The PDK used here is ASAP7 with modified .lib files: the timing, capacitance and power values were changed, while the .lef, .gds and wire RC files are unchanged. All results below are for the modified .lib, and differ from what the original PDK gives.

$ cat src/rtl/addsub_arbiter_if.sv
// Handshake bundle for the two-requester add/subtract arbiter.
// The slave side is the arbiter; the master side is the issue logic and the result consumer.
interface addsub_arbiter_if #(
    parameter int DATA_W = 4,
    parameter int CNT_W  = 8
);
    logic              req0_valid_i;
    logic              req0_ready_o;
    logic [DATA_W-1:0] req0_a_i;
    logic [DATA_W-1:0] req0_b_i;
    logic              req0_sel_i;

    logic              req1_valid_i;
    logic              req1_ready_o;
    logic [DATA_W-1:0] req1_a_i;
    logic [DATA_W-1:0] req1_b_i;
    logic              req1_sel_i;

    logic              rsp_valid_o;
    logic              rsp_ready_i;
    logic [DATA_W-1:0] rsp_s_o;
    logic              rsp_c_o;
    logic              rsp_id_o;

    logic [CNT_W-1:0]  gnt_cnt0_o;
    logic [CNT_W-1:0]  gnt_cnt1_o;

    modport slave (
        input  req0_valid_i, req0_a_i, req0_b_i, req0_sel_i,
        input  req1_valid_i, req1_a_i, req1_b_i, req1_sel_i,
        input  rsp_ready_i,
        output req0_ready_o, req1_ready_o,
        output rsp_valid_o, rsp_s_o, rsp_c_o, rsp_id_o,
        output gnt_cnt0_o, gnt_cnt1_o
    );

    modport master (
        output req0_valid_i, req0_a_i, req0_b_i, req0_sel_i,
        output req1_valid_i, req1_a_i, req1_b_i, req1_sel_i,
        output rsp_ready_i,
        input  req0_ready_o, req1_ready_o,
        input  rsp_valid_o, rsp_s_o, rsp_c_o, rsp_id_o,
        input  gnt_cnt0_o, gnt_cnt1_o
    );
endinterface

$ cat src/rtl/addsub_arbiter.sv
// Round-robin arbiter sharing one add/subtract datapath between two requesters,
// with a single-entry registered response slot and saturating per-requester grant counters.
module addsub_arbiter #(
    parameter int DATA_W = 4,
    parameter int CNT_W  = 8
) (
    input  logic               clk_i,
    input  logic               rst_ni,
    addsub_arbiter_if.slave    bus
);
    typedef enum logic {
        EMPTY = 1'b0,
        FULL  = 1'b1
    } state_e;

    state_e            state_q, state_d;
    logic [DATA_W-1:0] rsp_s_q, rsp_s_d;
    logic              rsp_c_q, rsp_c_d;
    logic              rsp_id_q, rsp_id_d;
    logic              last_gnt_q, last_gnt_d;
    logic [CNT_W-1:0]  gnt_cnt0_q, gnt_cnt0_d;
    logic [CNT_W-1:0]  gnt_cnt1_q, gnt_cnt1_d;

    logic              accept_ok;
    logic              cand;
    logic              ready0;
    logic              ready1;
    logic              fire;
    logic [DATA_W-1:0] op_a;
    logic [DATA_W-1:0] op_b;
    logic              op_sel;
    logic [DATA_W:0]   result;

    // Ready is held low during reset so a requester never sees a handshake that is not taken.
    always_comb begin
        accept_ok = rst_ni && ((state_q == EMPTY) || bus.rsp_ready_i);
        if (bus.req0_valid_i && bus.req1_valid_i) begin
            cand = ~last_gnt_q;
        end else begin
            cand = bus.req1_valid_i;
        end
        ready0 = accept_ok && bus.req0_valid_i && !cand;
        ready1 = accept_ok && bus.req1_valid_i &&  cand;
        fire   = ready0 || ready1;
    end

    always_comb begin
        op_a   = cand ? bus.req1_a_i   : bus.req0_a_i;
        op_b   = cand ? bus.req1_b_i   : bus.req0_b_i;
        op_sel = cand ? bus.req1_sel_i : bus.req0_sel_i;
        if (op_sel) begin
            result = {1'b0, op_a} - {1'b0, op_b};
        end else begin
            result = {1'b0, op_a} + {1'b0, op_b};
        end
    end

    always_comb begin
        state_d    = state_q;
        rsp_s_d    = rsp_s_q;
        rsp_c_d    = rsp_c_q;
        rsp_id_d   = rsp_id_q;
        last_gnt_d = last_gnt_q;
        gnt_cnt0_d = gnt_cnt0_q;
        gnt_cnt1_d = gnt_cnt1_q;
        if (fire) begin
            state_d    = FULL;
            rsp_s_d    = result[DATA_W-1:0];
            rsp_c_d    = result[DATA_W];
            rsp_id_d   = cand;
            last_gnt_d = cand;
            if (!cand && (gnt_cnt0_q != {CNT_W{1'b1}})) begin
                gnt_cnt0_d = gnt_cnt0_q + CNT_W'(1);
            end
            if (cand && (gnt_cnt1_q != {CNT_W{1'b1}})) begin
                gnt_cnt1_d = gnt_cnt1_q + CNT_W'(1);
            end
        end else if ((state_q == FULL) && bus.rsp_ready_i) begin
            // Drain without refill keeps the last data visible on the response bus.
            state_d = EMPTY;
        end
    end

    always_ff @(posedge clk_i or negedge rst_ni) begin
        if (!rst_ni) begin
            state_q    <= EMPTY;
            rsp_s_q    <= '0;
            rsp_c_q    <= 1'b0;
            rsp_id_q   <= 1'b0;
            last_gnt_q <= 1'b1;
            gnt_cnt0_q <= '0;
            gnt_cnt1_q <= '0;
        end else begin
            state_q    <= state_d;
            rsp_s_q    <= rsp_s_d;
            rsp_c_q    <= rsp_c_d;
            rsp_id_q   <= rsp_id_d;
            last_gnt_q <= last_gnt_d;
            gnt_cnt0_q <= gnt_cnt0_d;
            gnt_cnt1_q <= gnt_cnt1_d;
        end
    end

    assign bus.req0_ready_o = ready0;
    assign bus.req1_ready_o = ready1;
    assign bus.rsp_valid_o  = (state_q == FULL);
    assign bus.rsp_s_o      = rsp_s_q;
    assign bus.rsp_c_o      = rsp_c_q;
    assign bus.rsp_id_o     = rsp_id_q;
    assign bus.gnt_cnt0_o   = gnt_cnt0_q;
    assign bus.gnt_cnt1_o   = gnt_cnt1_q;
endmodule

$ cat src/flat_wrapper.sv
// flat-port wrapper written by rule: the top's interface ports become plain ports
module addsub_arbiter_flat 
#(
    parameter int DATA_W = 4,
    parameter int CNT_W  = 8
)
  (clk_i, rst_ni, bus_req0_valid_i, bus_req0_a_i, bus_req0_b_i, bus_req0_sel_i, bus_req1_valid_i, bus_req1_a_i, bus_req1_b_i, bus_req1_sel_i, bus_rsp_ready_i, bus_req0_ready_o, bus_req1_ready_o, bus_rsp_valid_o, bus_rsp_s_o, bus_rsp_c_o, bus_rsp_id_o, bus_gnt_cnt0_o, bus_gnt_cnt1_o);
  addsub_arbiter_if #(.DATA_W(DATA_W), .CNT_W(CNT_W)) bus_i ();
  input  logic clk_i;
  input  logic rst_ni;
  input wire logic [$bits(bus_i.req0_valid_i)-1:0] bus_req0_valid_i;
  input wire logic [$bits(bus_i.req0_a_i)-1:0] bus_req0_a_i;
  input wire logic [$bits(bus_i.req0_b_i)-1:0] bus_req0_b_i;
  input wire logic [$bits(bus_i.req0_sel_i)-1:0] bus_req0_sel_i;
  input wire logic [$bits(bus_i.req1_valid_i)-1:0] bus_req1_valid_i;
  input wire logic [$bits(bus_i.req1_a_i)-1:0] bus_req1_a_i;
  input wire logic [$bits(bus_i.req1_b_i)-1:0] bus_req1_b_i;
  input wire logic [$bits(bus_i.req1_sel_i)-1:0] bus_req1_sel_i;
  input wire logic [$bits(bus_i.rsp_ready_i)-1:0] bus_rsp_ready_i;
  output wire logic [$bits(bus_i.req0_ready_o)-1:0] bus_req0_ready_o;
  output wire logic [$bits(bus_i.req1_ready_o)-1:0] bus_req1_ready_o;
  output wire logic [$bits(bus_i.rsp_valid_o)-1:0] bus_rsp_valid_o;
  output wire logic [$bits(bus_i.rsp_s_o)-1:0] bus_rsp_s_o;
  output wire logic [$bits(bus_i.rsp_c_o)-1:0] bus_rsp_c_o;
  output wire logic [$bits(bus_i.rsp_id_o)-1:0] bus_rsp_id_o;
  output wire logic [$bits(bus_i.gnt_cnt0_o)-1:0] bus_gnt_cnt0_o;
  output wire logic [$bits(bus_i.gnt_cnt1_o)-1:0] bus_gnt_cnt1_o;
  assign bus_i.req0_valid_i = bus_req0_valid_i;
  assign bus_i.req0_a_i = bus_req0_a_i;
  assign bus_i.req0_b_i = bus_req0_b_i;
  assign bus_i.req0_sel_i = bus_req0_sel_i;
  assign bus_i.req1_valid_i = bus_req1_valid_i;
  assign bus_i.req1_a_i = bus_req1_a_i;
  assign bus_i.req1_b_i = bus_req1_b_i;
  assign bus_i.req1_sel_i = bus_req1_sel_i;
  assign bus_i.rsp_ready_i = bus_rsp_ready_i;
  assign bus_req0_ready_o = bus_i.req0_ready_o;
  assign bus_req1_ready_o = bus_i.req1_ready_o;
  assign bus_rsp_valid_o = bus_i.rsp_valid_o;
  assign bus_rsp_s_o = bus_i.rsp_s_o;
  assign bus_rsp_c_o = bus_i.rsp_c_o;
  assign bus_rsp_id_o = bus_i.rsp_id_o;
  assign bus_gnt_cnt0_o = bus_i.gnt_cnt0_o;
  assign bus_gnt_cnt1_o = bus_i.gnt_cnt1_o;
  addsub_arbiter #(.DATA_W(DATA_W), .CNT_W(CNT_W)) u_core (.clk_i(clk_i), .rst_ni(rst_ni), .bus(bus_i));
endmodule
$ cat config.mk
export PLATFORM = asap7
export DESIGN_NAME = addsub_arbiter_flat
export DESIGN_NICKNAME = d
export VERILOG_FILES = /design/src/rtl/addsub_arbiter_if.sv /design/src/rtl/addsub_arbiter.sv /design/src/flat_wrapper.sv
export SDC_FILE = /design/constraint.sdc
export NUM_CORES = 1
export LEC_CHECK = 0
export BC_NLDM_LIB_FILES = /design/modified/asap7sc7p5t_AO_RVT_FF_nldm_211120.lib /design/modified/asap7sc7p5t_INVBUF_RVT_FF_nldm_220122.lib /design/modified/asap7sc7p5t_OA_RVT_FF_nldm_211120.lib /design/modified/asap7sc7p5t_SIMPLE_RVT_FF_nldm_211120.lib /design/modified/asap7sc7p5t_SEQ_RVT_FF_nldm_220123.lib
export BUFFER_PORTS_ARGS = -buffer_cell BUFx2_ASAP7_75t_R
export CORE_UTILIZATION = 49
export CORNER = BC
export DETAILED_ROUTE_END_ITERATION = 12
export PLACE_DENSITY = 0.76
export SYNTH_ARGS = -nofsm -noshare
export SYNTH_HDL_FRONTEND = slang
export SYNTH_SLANG_ARGS = --single-unit
$ cat constraint.sdc
# times in ps, capacitances in fF
create_clock -name clk_i -period 317 [get_ports clk_i]
set_input_delay 15.85 -clock clk_i [delete_from_list [all_inputs] [get_ports clk_i]]
set_output_delay 15.85 -clock clk_i [all_outputs]
set_load 0.5 [all_outputs]
$ cat asap7_excerpts/config.mk
# Excerpt of asap7/config.mk
# The design's config.mk overrides what is set with ?=.
export DONT_USE_CELLS          = *x1p*_ASAP7* *xp*_ASAP7*
export DONT_USE_CELLS          += SDF* ICG*
export PLACE_DENSITY ?= 0.60
export MIN_ROUTING_LAYER       ?= M2
export MIN_CLK_ROUTING_LAYER   ?= M4
export MAX_ROUTING_LAYER       ?= M7
$ cat asap7_excerpts/tech.lef
# Excerpt of asap7/lef/asap7_tech_1x_201209.lef
LAYER M2
  TYPE ROUTING ;
  DIRECTION HORIZONTAL ;
  WIDTH 0.018 ;
  PITCH 0.045 0.036 ;
END M2
LAYER M3
  TYPE ROUTING ;
  DIRECTION VERTICAL ;
  PITCH 0.036 ;
  WIDTH 0.018 ;
END M3
LAYER M4
  TYPE ROUTING ;
  DIRECTION HORIZONTAL ;
  PITCH 0.048 ;
  WIDTH 0.024 ;
END M4
LAYER M5
  TYPE ROUTING ;
  DIRECTION VERTICAL ;
  PITCH 0.048 ;
  WIDTH 0.024 ;
END M5
LAYER M6
  TYPE ROUTING ;
  DIRECTION HORIZONTAL ;
  PITCH 0.064 ;
  WIDTH 0.032 ;
END M6
LAYER M7
  TYPE ROUTING ;
  DIRECTION VERTICAL ;
  PITCH 0.064 ;
  WIDTH 0.032 ;
  TYPE ROUTING ;
  DIRECTION VERTICAL ;
END M7
# Excerpt of asap7/lef/asap7sc7p5t_28_R_1x_220121a.lef
SITE asap7sc7p5t
  CLASS CORE ;
  SIZE 0.054 BY 0.270 ;
END asap7sc7p5t
$ cat asap7_excerpts/setRC.tcl
# Excerpt of asap7/setRC.tcl
# kohm/um and fF/um, for estimates until the routed wires are extracted.
set_layer_rc -layer M2 -resistance 4.62311E-02 -capacitance 1.84542E-01
set_layer_rc -layer M3 -resistance 3.63251E-02 -capacitance 1.53955E-01
set_layer_rc -layer M4 -resistance 2.03083E-02 -capacitance 1.89434E-01
set_layer_rc -layer M5 -resistance 1.93005E-02 -capacitance 1.71593E-01
set_layer_rc -layer M6 -resistance 1.18619E-02 -capacitance 1.76146E-01
set_layer_rc -layer M7 -resistance 1.25311E-02 -capacitance 1.47030E-01
set_wire_rc -signal -resistance 3.23151E-02 -capacitance 1.73323E-01
set_wire_rc -clock -resistance 5.13971E-02 -capacitance 1.44549E-01
$ cat asap7_excerpts/modified/cells.lib
/* Modified .lib (not the original ASAP7 values) */
/* Excerpt of the modified library that the flow read. It holds, for a selection of cell families,
   the type with the most instances after synthesis (run 1). Some cells of the worst setup path
   after synthesis (run 1) are included. Some of that path's arcs have their delay table, with only
   the index points near the path's slews and loads. Where several tables fit an arc's edges, the
   slowest sets its delay; tables that set no delay on this path are left out. The other tables are
   samples, cut to their first index points. All files have the units and conditions of the first.
   Everything else is left out. */
/* /design/modified/asap7sc7p5t_AO_RVT_FF_nldm_211120.lib (modified) */
library (asap7sc7p5t_AO_RVT_FF_nldm_211120) {
  delay_model : table_lookup;
  capacitive_load_unit (1,ff);
  leakage_power_unit : "1pW";
  time_unit : "1ps";
  voltage_unit : "1V";
  nom_voltage : 0.77;
  lu_table_template (delay_template_7x7_x1) {
    variable_1 : input_net_transition;
    variable_2 : total_output_net_capacitance;
  }
  power_lut_template (power_template_7x7_x1) {
    variable_1 : input_transition_time;
    variable_2 : total_output_net_capacitance;
  }
  cell (AO21x1_ASAP7_75t_R) {
    area : 0.08748;
    leakage_power () {
      value : 37.7269;
    }
    pin (Y) {
      direction : output;
      function : "(A1 * A2) + (B)";
      timing () {
        related_pin : "B";
        timing_sense : positive_unate;
        timing_type : combinational;
        when : "(!A1 * A2)";
        cell_fall (delay_template_7x7_x1) {
          index_1 ("5, 10, 20");
          index_2 ("1.44, 2.88");
          values ( \
            "21.9762, 26.8305", \
            "23.4053, 28.2452", \
            "26.1065, 30.9756" \
          );
        }
      }
      internal_power () {
        related_pin : "B";
        when : "(!A1 * !A2)";
        rise_power (power_template_7x7_x1) {
          index_1 ("5, 10");
          index_2 ("0.72, 1.44");
          values ( \
            "0.109615, 0.114772", \
            "0.104352, 0.108596" \
          );
        }
      }
    }
    pin (A1) {
      direction : input;
      capacitance : 0.576607;
      rise_capacitance : 0.576607;
      fall_capacitance : 0.568785;
    }
    pin (A2) {
      direction : input;
      capacitance : 0.589781;
      rise_capacitance : 0.589781;
      fall_capacitance : 0.589621;
    }
    pin (B) {
      direction : input;
      capacitance : 0.590051;
      rise_capacitance : 0.582941;
      fall_capacitance : 0.590051;
    }
  }
}
/* /design/modified/asap7sc7p5t_INVBUF_RVT_FF_nldm_220122.lib (modified) */
library (asap7sc7p5t_INVBUF_RVT_FF_nldm_211120) {
  lu_table_template (delay_template_7x7_x1) {
    variable_1 : input_net_transition;
    variable_2 : total_output_net_capacitance;
  }
  cell (BUFx6f_ASAP7_75t_R) {
    area : 0.1458;
    leakage_power () {
      value : 240.056;
    }
    pin (Y) {
      direction : output;
      function : "A";
      timing () {
        related_pin : "A";
        timing_sense : positive_unate;
        timing_type : combinational;
        cell_rise (delay_template_7x7_x1) {
          index_1 ("10, 20, 40");
          index_2 ("2.88, 5.76, 11.52");
          values ( \
            "17.8573, 20.2234, 24.3002", \
            "21.4066, 23.8001, 27.8946", \
            "26.269, 28.7297, 32.9267" \
          );
        }
      }
    }
    pin (A) {
      direction : input;
      capacitance : 1.54647;
      rise_capacitance : 1.54647;
      fall_capacitance : 1.54236;
    }
  }
  cell (INVx1_ASAP7_75t_R) {
    area : 0.04374;
    leakage_power () {
      value : 18.2651;
    }
    pin (Y) {
      direction : output;
      function : "!A";
      timing () {
        related_pin : "A";
        timing_sense : negative_unate;
        timing_type : combinational;
        cell_fall (delay_template_7x7_x1) {
          index_1 ("10, 20, 40");
          index_2 ("1.44, 2.88");
          values ( \
            "8.88912, 12.7341", \
            "11.3794, 16.082", \
            "14.5787, 20.9376" \
          );
        }
      }
    }
    pin (A) {
      direction : input;
      capacitance : 0.587996;
      rise_capacitance : 0.587963;
      fall_capacitance : 0.587996;
    }
  }
}
/* /design/modified/asap7sc7p5t_OA_RVT_FF_nldm_211120.lib (modified) */
library (asap7sc7p5t_OA_RVT_FF_nldm_211120) {
  lu_table_template (delay_template_7x7_x1) {
    variable_1 : input_net_transition;
    variable_2 : total_output_net_capacitance;
  }
  cell (OA211x2_ASAP7_75t_R) {
    area : 0.11664;
    leakage_power () {
      value : 80.2051;
    }
    pin (Y) {
      direction : output;
      function : "(A1 * B * C) + (A2 * B * C)";
    }
    pin (A1) {
      direction : input;
      capacitance : 0.633164;
      rise_capacitance : 0.627868;
      fall_capacitance : 0.633164;
    }
    pin (A2) {
      direction : input;
      capacitance : 0.66739;
      rise_capacitance : 0.666978;
      fall_capacitance : 0.66739;
    }
    pin (B) {
      direction : input;
      capacitance : 0.51131;
      rise_capacitance : 0.51131;
      fall_capacitance : 0.50344;
    }
    pin (C) {
      direction : input;
      capacitance : 0.523295;
      rise_capacitance : 0.523295;
      fall_capacitance : 0.513796;
    }
  }
  cell (OAI21x1_ASAP7_75t_R) {
    area : 0.11664;
    pin (Y) {
      direction : output;
      function : "(!A1 * !A2) + (!B)";
      timing () {
        related_pin : "A1";
        timing_sense : negative_unate;
        timing_type : combinational;
        cell_fall (delay_template_7x7_x1) {
          index_1 ("5, 10, 20");
          index_2 ("2.88, 5.76");
          values ( \
            "12.2992, 19.2436", \
            "13.4677, 20.4553", \
            "15.517, 22.7464" \
          );
        }
      }
    }
    pin (A1) {
      direction : input;
      capacitance : 1.44988;
      rise_capacitance : 1.44988;
      fall_capacitance : 1.43316;
    }
    pin (A2) {
      direction : input;
      capacitance : 1.26234;
      rise_capacitance : 1.2608;
      fall_capacitance : 1.26234;
    }
    pin (B) {
      direction : input;
      capacitance : 1.6133;
      rise_capacitance : 1.61258;
      fall_capacitance : 1.6133;
    }
  }
}
/* /design/modified/asap7sc7p5t_SIMPLE_RVT_FF_nldm_211120.lib (modified) */
library (asap7sc7p5t_SIMPLE_RVT_FF_nldm_250407) {
  lu_table_template (delay_template_7x7) {
    variable_1 : input_net_transition;
    variable_2 : total_output_net_capacitance;
  }
  power_lut_template (power_template_7x7) {
    variable_1 : input_transition_time;
    variable_2 : total_output_net_capacitance;
  }
  cell (AND2x2_ASAP7_75t_R) {
    area : 0.08748;
    cell_leakage_power : 58.4893;
    leakage_power () {
      value : 58.4893;
    }
    pin (Y) {
      direction : output;
      function : "(A * B)";
      timing () {
        related_pin : "B";
        timing_sense : positive_unate;
        timing_type : combinational;
        cell_fall (delay_template_7x7) {
          index_1 ("5, 10, 20");
          index_2 ("1.44, 2.88");
          values ( \
            "20.3369, 23.612", \
            "22.7344, 26.0098", \
            "27.4036, 30.6566" \
          );
        }
      }
    }
    pin (A) {
      direction : input;
      capacitance : 0.610769;
      rise_capacitance : 0.610769;
      fall_capacitance : 0.598575;
    }
    pin (B) {
      direction : input;
      capacitance : 0.623172;
      rise_capacitance : 0.62223;
      fall_capacitance : 0.623172;
    }
  }
  cell (FAx1_ASAP7_75t_R) {
    area : 0.20412;
    cell_leakage_power : 87.258;
    leakage_power () {
      value : 87.258;
    }
    pin (CON) {
      direction : output;
      function : "(!A * !B) + (!A * !CI) + (!B * !CI)";
      timing () {
        related_pin : "CI";
        timing_sense : negative_unate;
        timing_type : combinational;
        when : "(!A * B)";
        cell_rise (delay_template_7x7) {
          index_1 ("10, 20");
          index_2 ("0.72, 1.44");
          values ( \
            "15.1982, 19.1837", \
            "18.3415, 22.3091" \
          );
        }
      }
    }
    pin (SN) {
      direction : output;
      function : "(A * B * !CI) + (A * !B * CI) + (!A * B * CI) + (!A * !B * !CI)";
    }
    pin (A) {
      direction : input;
      capacitance : 1.94112;
      rise_capacitance : 1.94112;
      fall_capacitance : 1.93933;
    }
    pin (B) {
      direction : input;
      capacitance : 2.12988;
      rise_capacitance : 2.12677;
      fall_capacitance : 2.12988;
    }
    pin (CI) {
      direction : input;
      capacitance : 1.56873;
      rise_capacitance : 1.56659;
      fall_capacitance : 1.56873;
    }
  }
  cell (NAND2x1_ASAP7_75t_R) {
    area : 0.08748;
    cell_leakage_power : 53.3066;
    leakage_power () {
      value : 53.3066;
    }
    pin (Y) {
      direction : output;
      function : "(!A) + (!B)";
      timing () {
        related_pin : "B";
        timing_sense : negative_unate;
        timing_type : combinational;
        cell_rise (delay_template_7x7) {
          index_1 ("10, 20, 40");
          index_2 ("0.72, 1.44");
          values ( \
            "8.03799, 10.2139", \
            "10.3476, 13.2252", \
            "13.7296, 17.4997" \
          );
        }
      }
    }
    pin (A) {
      direction : input;
      capacitance : 0.895553;
      rise_capacitance : 0.895553;
      fall_capacitance : 0.867607;
    }
    pin (B) {
      direction : input;
      capacitance : 0.896856;
      rise_capacitance : 0.89552;
      fall_capacitance : 0.896856;
    }
  }
  cell (NOR2x1_ASAP7_75t_R) {
    area : 0.08748;
    cell_leakage_power : 21.5603;
    leakage_power () {
      value : 21.5603;
    }
    pin (Y) {
      direction : output;
      function : "(!A * !B)";
      timing () {
        related_pin : "A";
        timing_sense : negative_unate;
        timing_type : combinational;
        cell_rise (delay_template_7x7) {
          index_1 ("5, 10, 20");
          index_2 ("0.72, 1.44, 2.88");
          values ( \
            "7.82545, 10.0042, 14.2655", \
            "9.23107, 11.4793, 15.762", \
            "11.042, 13.7225, 18.4812" \
          );
        }
      }
    }
    pin (A) {
      direction : input;
      capacitance : 1.23107;
      rise_capacitance : 1.18961;
      fall_capacitance : 1.23107;
    }
    pin (B) {
      direction : input;
      capacitance : 1.24773;
      rise_capacitance : 1.24773;
      fall_capacitance : 1.24552;
    }
  }
  cell (OR3x1_ASAP7_75t_R) {
    area : 0.08748;
    cell_leakage_power : 51.6928;
    leakage_power () {
      value : 51.6928;
    }
    pin (Y) {
      direction : output;
      function : "(A) + (B) + (C)";
      timing () {
        related_pin : "A";
        timing_sense : positive_unate;
        timing_type : combinational;
        cell_rise (delay_template_7x7) {
          index_1 ("5, 10");
          index_2 ("0.72, 1.44, 2.88");
          values ( \
            "8.28799, 10.0149, 13.2516", \
            "9.45553, 11.1846, 14.4276" \
          );
        }
      }
    }
    pin (A) {
      direction : input;
      capacitance : 0.653695;
      rise_capacitance : 0.653695;
      fall_capacitance : 0.652467;
    }
    pin (B) {
      direction : input;
      capacitance : 0.613187;
      rise_capacitance : 0.60146;
      fall_capacitance : 0.613187;
    }
    pin (C) {
      direction : input;
      capacitance : 0.646268;
      rise_capacitance : 0.633163;
      fall_capacitance : 0.646268;
    }
  }
  cell (TIEHIx1_ASAP7_75t_R) {
    area : 0.04374;
    cell_leakage_power : 0.709174;
    leakage_power () {
      value : 0.709174;
    }
    pin (H) {
      direction : output;
      function : "1";
    }
  }
  cell (XNOR2x2_ASAP7_75t_R) {
    area : 0.16038;
    cell_leakage_power : 83.3571;
    leakage_power () {
      value : 83.3571;
    }
    pin (Y) {
      direction : output;
      function : "(A * B) + (!A * !B)";
      internal_power () {
        related_pin : "B";
        rise_power (power_template_7x7) {
          index_1 ("5, 10, 20");
          index_2 ("1.44, 2.88");
          values ( \
            "1.25563, 1.27545", \
            "1.24364, 1.26227", \
            "1.23637, 1.25537" \
          );
        }
      }
    }
    pin (A) {
      direction : input;
      capacitance : 1.158;
      rise_capacitance : 1.15114;
      fall_capacitance : 1.158;
    }
    pin (B) {
      direction : input;
      capacitance : 1.08534;
      rise_capacitance : 1.08534;
      fall_capacitance : 0.982492;
    }
  }
  cell (XOR2x2_ASAP7_75t_R) {
    area : 0.16038;
    pin (Y) {
      direction : output;
      function : "(A * !B) + (!A * B)";
      timing () {
        related_pin : "A";
        timing_sense : non_unate;
        timing_type : combinational;
        cell_rise (delay_template_7x7) {
          index_1 ("20, 40");
          index_2 ("1.44, 2.88, 5.76");
          values ( \
            "30.3102, 33.2067, 38.1275", \
            "34.5275, 37.4011, 42.3093" \
          );
        }
      }
    }
    pin (A) {
      direction : input;
      capacitance : 1.06553;
      rise_capacitance : 0.983029;
      fall_capacitance : 1.06553;
    }
    pin (B) {
      direction : input;
      capacitance : 1.15746;
      rise_capacitance : 1.15746;
      fall_capacitance : 1.15046;
    }
  }
}
/* /design/modified/asap7sc7p5t_SEQ_RVT_FF_nldm_220123.lib (modified) */
library (asap7sc7p5t_SEQ_RVT_FF_nldm_220123) {
  lu_table_template (delay_template_7x7) {
    variable_1 : input_net_transition;
    variable_2 : total_output_net_capacitance;
  }
  power_lut_template (passive_power_template_7x1) {
    variable_1 : input_transition_time;
  }
  cell (DFFASRHQNx1_ASAP7_75t_R) {
    area : 0.37908;
    leakage_power () {
      value : 177.324;
    }
    pin (QN) {
      direction : output;
      function : "IQN";
      timing () {
        related_pin : "CLK";
        timing_sense : non_unate;
        timing_type : rising_edge;
        cell_rise (delay_template_7x7) {
          index_1 ("5, 10");
          index_2 ("1.44, 2.88");
          values ( \
            "38.8568, 44.4532", \
            "40.321, 45.9201" \
          );
        }
      }
    }
    pin (CLK) {
      direction : input;
      capacitance : 0.568562;
      rise_capacitance : 0.568562;
      fall_capacitance : 0.568343;
      internal_power () {
        when : "(!D * !RESETN * !SETN * !QN)";
        rise_power (passive_power_template_7x1) {
          index_1 ("5, 10");
          values ( \
            "0.244185, 0.240652" \
          );
        }
      }
    }
    pin (D) {
      direction : input;
      capacitance : 0.704475;
      rise_capacitance : 0.704475;
      fall_capacitance : 0.701177;
    }
    pin (RESETN) {
      direction : input;
      capacitance : 0.907287;
      rise_capacitance : 0.907287;
      fall_capacitance : 0.904342;
    }
    pin (SETN) {
      direction : input;
      capacitance : 1.31584;
      rise_capacitance : 1.31318;
      fall_capacitance : 1.31584;
    }
    ff (IQN,IQNN) {
      clear : "!SETN";
      clocked_on : "CLK";
      next_state : "!D";
      preset : "!RESETN";
    }
  }
}
(results with the modified .lib)
After elaboration in Yosys (flattened, before gate mapping)
Cells that the tools add are included.

storage, ports and cells
  register bits after elaboration = 24
  bits in latches = 0
  RAM bits = 0
  ROM bits = 0
  input bits = 23
  output and inout bits = 25
  logic and storage cells = 37
  memories kept = 0

cells by class
  add/subtract/negate cells = 4
  $mul = 0
  divide/modulo/power cells = 0
  magnitude comparators = 0
  equal/unequal tests = 2
  shift-type cells = 0
  muxes and demuxes = 7
  bitwise gates (word level) = 2
  reduce and logical (&&, ||, !) cells = 15

operators by type and width
  kind                 count
  $add 8x1->8 const B  2
  $ne 8x8->1 const B   2
  $logic_and 1x1->1    9
  $mux 4               2
  $add 4x4->5          1
  $mux 5               1
  $sub 4x4->5          1
  $mux 1               4
  $reduce_and 2->1     2
  $logic_or 1x1->1     2
  $not 1->1            2
  $reduce_bool 2->1    1
  $logic_not 1->1      1

Logic depth before layout (Yosys ltp)
Gate-level depths: netlist (run 1).

  depth in word-level cells = 7
  gate-level depth with buffers = 13

Worst setup path before layout (run 1)
OpenSTA, ideal clock, no wires.

  kind = register to register
  from = register u_core.last_gnt_q
  to = register u_core.rsp_s_q[3] (netlist: u_core.bus.rsp_s_o[3])
  setup time = 14.4 ps
  arrival time = 334.5 ps
  data required time = 302.6 ps
  slack = -31.9 ps
  stages on the path, launching flop included = 14
  cells stage by stage = DFFASRHQNx1 BUFx6f OAI21x1 BUFx6f AND2x2 AO21x1 NAND2x1 XNOR2x2 FAx1 INVx1 FAx1 XOR2x2 XNOR2x2 AO21x1

on the way
  longest elaborated chain between the ends = 5
  elaborated cells on any way between the ends = 12
  those cells by class = 2 x add/sub; 5 x mux; 1 x bitwise; 4 x reduce/logical

RTL lines
  what                                        line                                        text
  from (decl)                                 addsub_arbiter.sv:20                        logic last_gnt_q, last_gnt_d;
  from (signal assigned)                      addsub_arbiter.sv:98                        last_gnt_q <= last_gnt_d;
  $not 1->1 (*)                               addsub_arbiter.sv:38                        cand = ~last_gnt_q;
  $mux 1 (*)                                  addsub_arbiter.sv:37                        if (bus.req0_valid_i && bus.req1_valid_i) begin
  $mux 4 (tied with other cells)              addsub_arbiter.sv:48                        op_a = cand ? bus.req1_a_i : bus.req0_a_i;
  $add 4x4->5 (tied with other cells)         addsub_arbiter.sv:54                        result = {1'b0, op_a} + {1'b0, op_b};
  $mux 5 or $logic_or 1x1->1 (tied branches)  addsub_arbiter.sv:51, addsub_arbiter.sv:44
  to (signal assigned)                        addsub_arbiter.sv:95                        rsp_s_q <= rsp_s_d;
  to (decl)                                   addsub_arbiter.sv:17                        logic [DATA_W-1:0] rsp_s_q, rsp_s_d;

Mark *: on every way between the ends. The rest lies on a longest branch, timed or not.
A chain may end at the register's enable or synchronous reset.

Worst setup path in the final report (run 1)
Same ends and word-level chain as after synthesis.

Cells and area after synthesis (run 1), for the excerpt's cell types
cells by type
  library cell                   count  area of all instances (sq um)
  INVx1                          30     1.312
  DFFASRHQNx1                    24     9.098
  AO21x1                         18     1.575
  XNOR2x2                        12     1.925
  OA211x2                        11     1.283
  AND2x2                         10     0.875
  OAI21x1                        8      0.933
  NOR2x1                         8      0.700
  OR3x1                          8      0.700
  NAND2x1                        6      0.525
  BUFx6f                         5      0.729
  FAx1                           2      0.408
  XOR2x2                         2      0.321
  TIEHIx1                        1      0.044
  types not in the excerpt (16)  36     4.184
  all cells                      181    24.611

Cell delays on the worst setup path before layout (run 1)
OpenSTA, ideal clock, no wires.

launch
  kind = register to register
  clock arrival at the launching flip-flop = 0.0 ps

arcs
  library cell  timing arc  edges       input transition (ps)  fanout  load (fF)  cell delay (ps)  arrival at the output (ps)
  DFFASRHQNx1   CLK->QN     rise->rise  0.0                    3       2.80       42.7             42.7
  BUFx6f        A->Y        rise->rise  25.9                   10      7.10       26.2             68.9
  OAI21x1       A1->Y       rise->fall  15.4                   7       5.04       19.9             88.8
  BUFx6f        A->Y        fall->fall  34.1                   10      9.28       32.2             121.0
  AND2x2        B->Y        fall->fall  17.0                   1       0.59       24.1             145.0
  AO21x1        B->Y        fall->fall  7.7                    3       2.47       26.2             171.3
  NAND2x1       B->Y        fall->rise  19.6                   1       1.09       11.7             183.0
  XNOR2x2       B->Y        rise->fall  16.3                   1       2.13       31.0             214.0
  FAx1          B->CON      fall->rise  11.3                   1       0.59       16.3             230.3
  INVx1         A->Y        rise->fall  25.9                   2       2.08       14.6             244.9
  FAx1          CI->CON     fall->rise  18.1                   1       0.98       19.2             264.1
  XOR2x2        A->Y        rise->rise  29.9                   1       1.09       31.7             295.8
  XNOR2x2       B->Y        rise->rise  9.2                    1       0.59       22.2             318.0
  AO21x1        A2->Y       rise->rise  7.1                    1       0.70       16.5             334.5

end of the path
  arrival time = 334.5 ps
  data required time = 302.6 ps
  slack = -31.9 ps

(results with the modified .lib)
==> results of run 1 <==
==> sequential cells by signal, indices dropped and copies added (netlist names) <==
register	cells
u_core.bus.rsp_valid_o	1
u_core.bus.gnt_cnt1_o	8
u_core.bus.rsp_id_o	1
u_core.bus.rsp_c_o	1
u_core.bus.gnt_cnt0_o	8
u_core.last_gnt_q	1
u_core.bus.rsp_s_o	4
==> where the power goes <==
group | internal, mW | total [mW] | leakage (nW) | switching (mW)
logic | 0.129 | 0.240 | 9.53 | 0.111
registers | 0.122 | 0.168 | 2.60 | 0.0453
clock network | 0.0131 | 0.0532 | 0.157 | 0.0401
==> how the worst max path moves through the flow <==
stage          slack (ps)                                 to  cells past startpoint                           from
2_1_floorplan         -31  u_core.bus.rsp_s_o[3]$_DFFE_PN0P_                     13  u_core.last_gnt_q$_DFFE_PN1P_
3_3_place_gp           11  u_core.bus.rsp_s_o[3]$_DFFE_PN0P_                     13               bus_req0_valid_i
3_5_place_dp            8  u_core.bus.rsp_s_o[3]$_DFFE_PN0P_                     13               bus_req0_valid_i
4_1_cts               0.7  u_core.bus.rsp_s_o[3]$_DFFE_PN0P_                     11  u_core.last_gnt_q$_DFFE_PN1P_
5_1_grt             -0.04  u_core.bus.rsp_s_o[3]$_DFFE_PN0P_                     11  u_core.last_gnt_q$_DFFE_PN1P_
6_report                8  u_core.bus.rsp_s_o[3]$_DFFE_PN0P_                     10  u_core.last_gnt_q$_DFFE_PN1P_
==> per-stage QoR <==
| step | setup slack [ps] | setup TNS [ps] | hold WS, ps | cell area (um2) | utilization (%) |
|---|---|---|---|---|---|
| floorplan | -30.6 | -65.0 | -8.91 | 25.7 | - |
| global placement | 10.9 | 0 | 32.5 | 30.4 | 64.2 |
| detailed placement | 7.85 | 0 | 33.0 | 30.4 | 64.2 |
| CTS | 0.741 | 0 | 3.29 | 31.0 | 65.4 |
| global route | -0.0382 | -0.0382 | 4.19 | 31.6 | 66.7 |
| finish | 8.26 | 0 | 5.40 | 31.6 | 66.7 |
==> layout by cell type, fill, tap and decap left out, types with 2 or more instances in the layout <==
| master | count |
|---|---|
| OR5x1 | 2 |
| DFFASRHQNx1 | 24 |
| OR3x1 | 8 |
| XOR2x2 | 2 |
| AO21x1 | 17 |
| FAx1 | 2 |
| BUFx6f | 2 |
| AND2x2 | 9 |
| NOR2x1 | 8 |
| AND4x2 | 2 |
| TIEHIx1 | 24 |
| NOR3x1 | 3 |
| OAI21x1 | 8 |
| BUFx2 | 54 |
| INVx2 | 2 |
| OA211x2 | 11 |
| XNOR2x2 | 12 |
| NAND3x1 | 2 |
| AO21x2 | 2 |
| AOI21x1 | 5 |
| OA21x2 | 5 |
| INVx1 | 30 |
| NAND2x1 | 6 |
| BUFx3 | 11 |
| OR4x1 | 7 |
==> layout make-up <==
class	instances	area, um2	share of cell area, %
Clock buffer	3	0.219	0.692
Clock inverter	1	0.0875	0.277
Inverter	33	1.50	4.75
Multi-Input combinational cell	117	13.2	41.8
Sequential cell	24	9.10	28.8
Tap cell	50	1.46	4.61
Tie cell	24	1.05	3.32
Timing Repair Buffer	64	4.97	15.7
==> timing repair <==
action,4_1_cts,5_1_grt
hold buffers,4,0
setup buffers,0,6
hold endpoints to repair,26,0
setup endpoints to repair,0,2
resized for setup,0,3
==> cells by family after synthesis <==
group                    Yosys count
AND/OR/NAND/NOR                   51
AO/OA/AOI/OAI                     50
buffers and inverters             39
flip-flops                        24
XOR/XNOR                          14
adder cells (fa/ha/maj)            2
other                              1
==> worst max-delay path, stage by stage, from the launching register on <==
cell,delay [ps]
DFFASRHQNx1,54
BUFx6f,26
BUFx3,23
OA211x2,29
AOI21x1,24
OA21x2,30
NOR2x1,15
FAx1,22
XOR2x2,32
XNOR2x2,22
AO21x1,17
==> routing by layer <==
layer	track usage, %	vias to the layer above
M7	0	-
M5	1.84	0
M1	-	746
M6	0	0
M2	15.6	985
M3	14.6	111
M4	3.10	33
==> impl_metrics.toml, run 1 <==
[detailed_routing]
drt-pass1-iter-count = 4
routed.top_layer = "M5"
wl_m3_um = 224
wl_m2_um = 160
first_iter_violations = 38
drc = 0
via_count = 1875
wl_per_cell_um = 1.46
finalWirelength_um = 460
antenna_left = 0
dr_wl_m4_um = 54
vias_per_cell = 5.93

[cells_and_area]
num-fill-cells = 266
drive_gt1_share_pct = 45.1
nets = 292
finalNonFillerCells = 316
num_antenna_cells = 0
syn_to_final_growth_pct = 28.4

[floorplanning]
core_area_um2 = 47.4
io_pins = 48
die_area_um2 = 82.6
initial_core_util_pct = 51.9
die_w_um = 9.09
fp.dieH_um = 9.09
row_count = 25

[critical_path]
start_kind = "flop"
rr_worst_depth = 10
r2r-start = "u_core.last_gnt_q$_DFFE_PN1P_"
r2r_end = "u_core.bus.rsp_s_o[3]$_DFFE_PN0P_"
critPathRequiredTime_ps = 359
rrSetupSlack_ps = 8
end_kind = "flop"
worstPathMaxFanout = 6
cp.arrival_ps = 351
criticalPathCategory = "reg2reg"

[global_routing]
track_usage_pct = 7.22
grt_pass1_vias = 1772
grt_max_degree = 25
grt_overflow = 0
grt_pass1_wl_um = 752

[placement]
gp_congestion = 0.538
dp.cells = 302
hpwlAfterDp_um = 376
numPortBuffers = 47

[power]
powerDensity_nw_per_um2 = 14600
leakagePower_nw = 12.3
total_power_uw = 461
vdd_ir_drop_max_mv = 3.19

[synth]
synthFlopType = "DFFASRHQNx1"
synth_comb_area_leader = "compound AO/OA/AOI/OAI gates"
ys_seq_area_share_pct = 37.0
synth_fa_ha_area_share_pct = 1.66
avgSynthCellArea_um2 = 0.136
ys_async_sr_fraction_pct = 100
ys_warn_count = 1
yosys-top-cells-count = "INVx1, DFFASRHQNx1, AO21x1, XNOR2x2, OA211x2"
synth-seq-cells = 24
yosysUniqueCellTypes = 30
synth-simple-area-share_pct = 20.9
synth-xor-area-share_pct = 9.12
synth.most_common_cell = "INVx1"
yosysTopAreaCell = "DFFASRHQNx1"
netlist_area_um2 = 24.6
synthCells = 181
synth.top_cell.area_share_pct = 37.0
synth_compound_gate_area_share_pct = 21.8
synth_area_leaders = "DFFASRHQNx1, XNOR2x2, AO21x1"

[timing]
finalMaxSlewViolations = 0
max_freq_ghz = 3.24
setup_violations = 0
finClkSkew_ps = 6.24
slew-limit-headroom_pct = 74.8
final.min_clock_period_ps = 309
min_period_over_period_pct = 97.4
worstMarginPinSlew_ps = 80.7
hold_violations = 0

[clock_network]
cts_buffers = 3
path_clk_slew_ps = 45
cts.sinks = 24
clock_latency_ps = 56
htree_levels = 1
cts_tree = "done"
clock_path_buffers = 2
root_buffer = "BUFx2"

[run]
cap_violations = 0

[outcome]
outcome = "finished clean"

[worst_hold_path]
holdCritPathClass = "in2reg"
hold_path_end = "u_core.bus.rsp_valid_o$_DFFE_PN0P_"
hold_depth = 4
min_from = "bus_rsp_ready_i"
Power figures use the tool's default switching activity.
==> run 2, diff against run 1 <==
--- a/config.mk
+++ b/config.mk
@@ -11,6 +11,7 @@
 export CORNER = BC
 export DETAILED_ROUTE_END_ITERATION = 12
 export PLACE_DENSITY = 0.76
+export RECOVER_POWER = 50
 export SYNTH_ARGS = -nofsm -noshare
 export SYNTH_HDL_FRONTEND = slang
 export SYNTH_SLANG_ARGS = --single-unit
(results with the modified .lib)
==> run 2 against run 1 <==
Clock skew about the same; routed wire length unchanged; global-route usage unchanged; non-clock buffer count unchanged.
==> impl_metrics.toml, run 2 (synthesis gave the netlist of run 1 again) <==
[outcome]
outcome = "finished clean"

[global_routing]
grt_pass1_vias = 1772
grt_max_degree = 25
grt_overflow = 0
grt_pass1_wl_um = 752
track_usage_pct = 7.22

[power]
powerDensity_nw_per_um2 = 14600
vdd_ir_drop_max_mv = 3.19
leakagePower_nw = 12.3

[cells_and_area]
mostFrequentLayoutCells = "BUFx2, INVx1, DFFASRHQNx1, TIEHIx1, AO21x1"
nets = 292
finalNonFillerCells = 316
syn_to_final_growth_pct = 28.4
drive_gt1_share_pct = 45.1
num_antenna_cells = 0
final_common_cell = "BUFx2"

[critical_path]
critPathRequiredTime_ps = 359
setup.worst_path.start = "u_core.last_gnt_q$_DFFE_PN1P_"
worstPathMaxFanout = 6
start_kind = "flop"
cp.arrival_ps = 351
rrSetupSlack_ps = 8
criticalPathCategory = "reg2reg"
r2r-start = "u_core.last_gnt_q$_DFFE_PN1P_"
end_kind = "flop"

[placement]
hpwlAfterDp_um = 376
dp.cells = 302
gp_congestion = 0.538
numPortBuffers = 47

[detailed_routing]
wl_m3_um = 224
finalWirelength_um = 460
routed.top_layer = "M5"
drt-pass1-iter-count = 4
vias_per_cell = 5.93
first_iter_violations = 38
wl_m2_um = 160
wl_per_cell_um = 1.46
drc = 0
via_count = 1875
antenna_left = 0
dr_wl_m4_um = 54

[floorplanning]
die_area_um2 = 82.6
die_w_um = 9.09
row_count = 25
initial_core_util_pct = 51.9
fp.dieH_um = 9.09
io_pins = 48
core_area_um2 = 47.4

[timing]
setup_violations = 0
max_freq_ghz = 3.24
fin_hold_ws_ps = 5.40
finClkSkew_ps = 6.24
final.min_clock_period_ps = 309
worstMarginPinSlew_ps = 117
hold_violations = 0
slew-limit-headroom_pct = 63.6
finalMaxSlewViolations = 0
min_period_over_period_pct = 97.4

[worst_hold_path]
holdCritPathClass = "in2reg"
min_from = "bus_rsp_ready_i"

[clock_network]
clock_path_buffers = 2
htree_levels = 1
cts_buffers = 3
cts.sinks = 24
path_clk_slew_ps = 45
root_buffer = "BUFx2"
cts_tree = "done"
clock_latency_ps = 56

[run]
cap_violations = 0
## run 2: cell count changes in the layout (fill, tap and decap cells not counted)
| cell | delta |
|---|---|
| BUFx3 | -1 |
| BUFx2 | +1 |
## run 2: cell type report
| type | instances | area, um2 |
|---|---|---|
| tie | 24 | 1.05 |
| clock buffer | 3 | 0.219 |
| inverter | 33 | 1.50 |
| timing repair buffer | 64 | 4.96 |
| sequential | 24 | 9.10 |
| clock inverter | 1 | 0.0875 |
| fill | 267 | 15.8 |
| tap | 50 | 1.46 |
| multi-input combinational | 117 | 13.2 |
## run 2: metal layers
layer	up-vias	global-route usage (%)
M7	-	0
M6	0	0
M5	0	1.84
M4	33	3.10
M3	111	14.6
M2	985	15.6
M1	746	-
## run 2: through the flow
step           TNS, ps  total power, mW  util, %  area, um2  setup WS, ps
6_report             0            0.461     66.7       31.6          8.26
5_1_grt        -0.0382            0.481     66.7       31.6       -0.0382
4_1_cts              0            0.458     65.4       31.0         0.741
3_5_place_dp         0            0.404     64.2       30.4          7.85
3_3_place_gp         0            0.400     64.2       30.4          10.9
2_1_floorplan    -65.0            0.336        -       25.7         -30.6
## run 2: final timing paths
path	end	depth (start not counted)
worst max-delay path	u_core.bus.rsp_s_o[3]$_DFFE_PN0P_	10
max in group asynchronous	u_core.last_gnt_q$_DFFE_PN1P_	3
worst min register to register	u_core.bus.rsp_valid_o$_DFFE_PN0P_	1
min in group asynchronous	u_core.bus.gnt_cnt0_o[4]$_DFFE_PN0P_	3
worst max register to register	u_core.bus.rsp_s_o[3]$_DFFE_PN0P_	10
worst min-delay path	u_core.bus.rsp_valid_o$_DFFE_PN0P_	4
## run 2: critical path: stages (launching register included)
cell and delay [ps]:
DFFASRHQNx1 54, BUFx6f 26, BUFx3 23, OA211x2 29, AOI21x1 24, OA21x2 30, NOR2x1 15, FAx1 22
XOR2x2 32, XNOR2x2 22, AO21x1 17
## run 2: repair_timing
action | 4_1_cts | 5_1_grt
setup buffers | 0 | 6
endpoints found under the hold margin | 26 | 0
gates resized for setup | 0 | 3
setup endpoints to repair | 0 | 2
hold buffers | 4 | 0
## run 2: power by group
group | leakage (nW) | switching, mW | internal [mW]
Combinational | 9.51 | 0.111 | 0.129
Clock | 0.157 | 0.0401 | 0.0131
Sequential | 2.60 | 0.0453 | 0.123
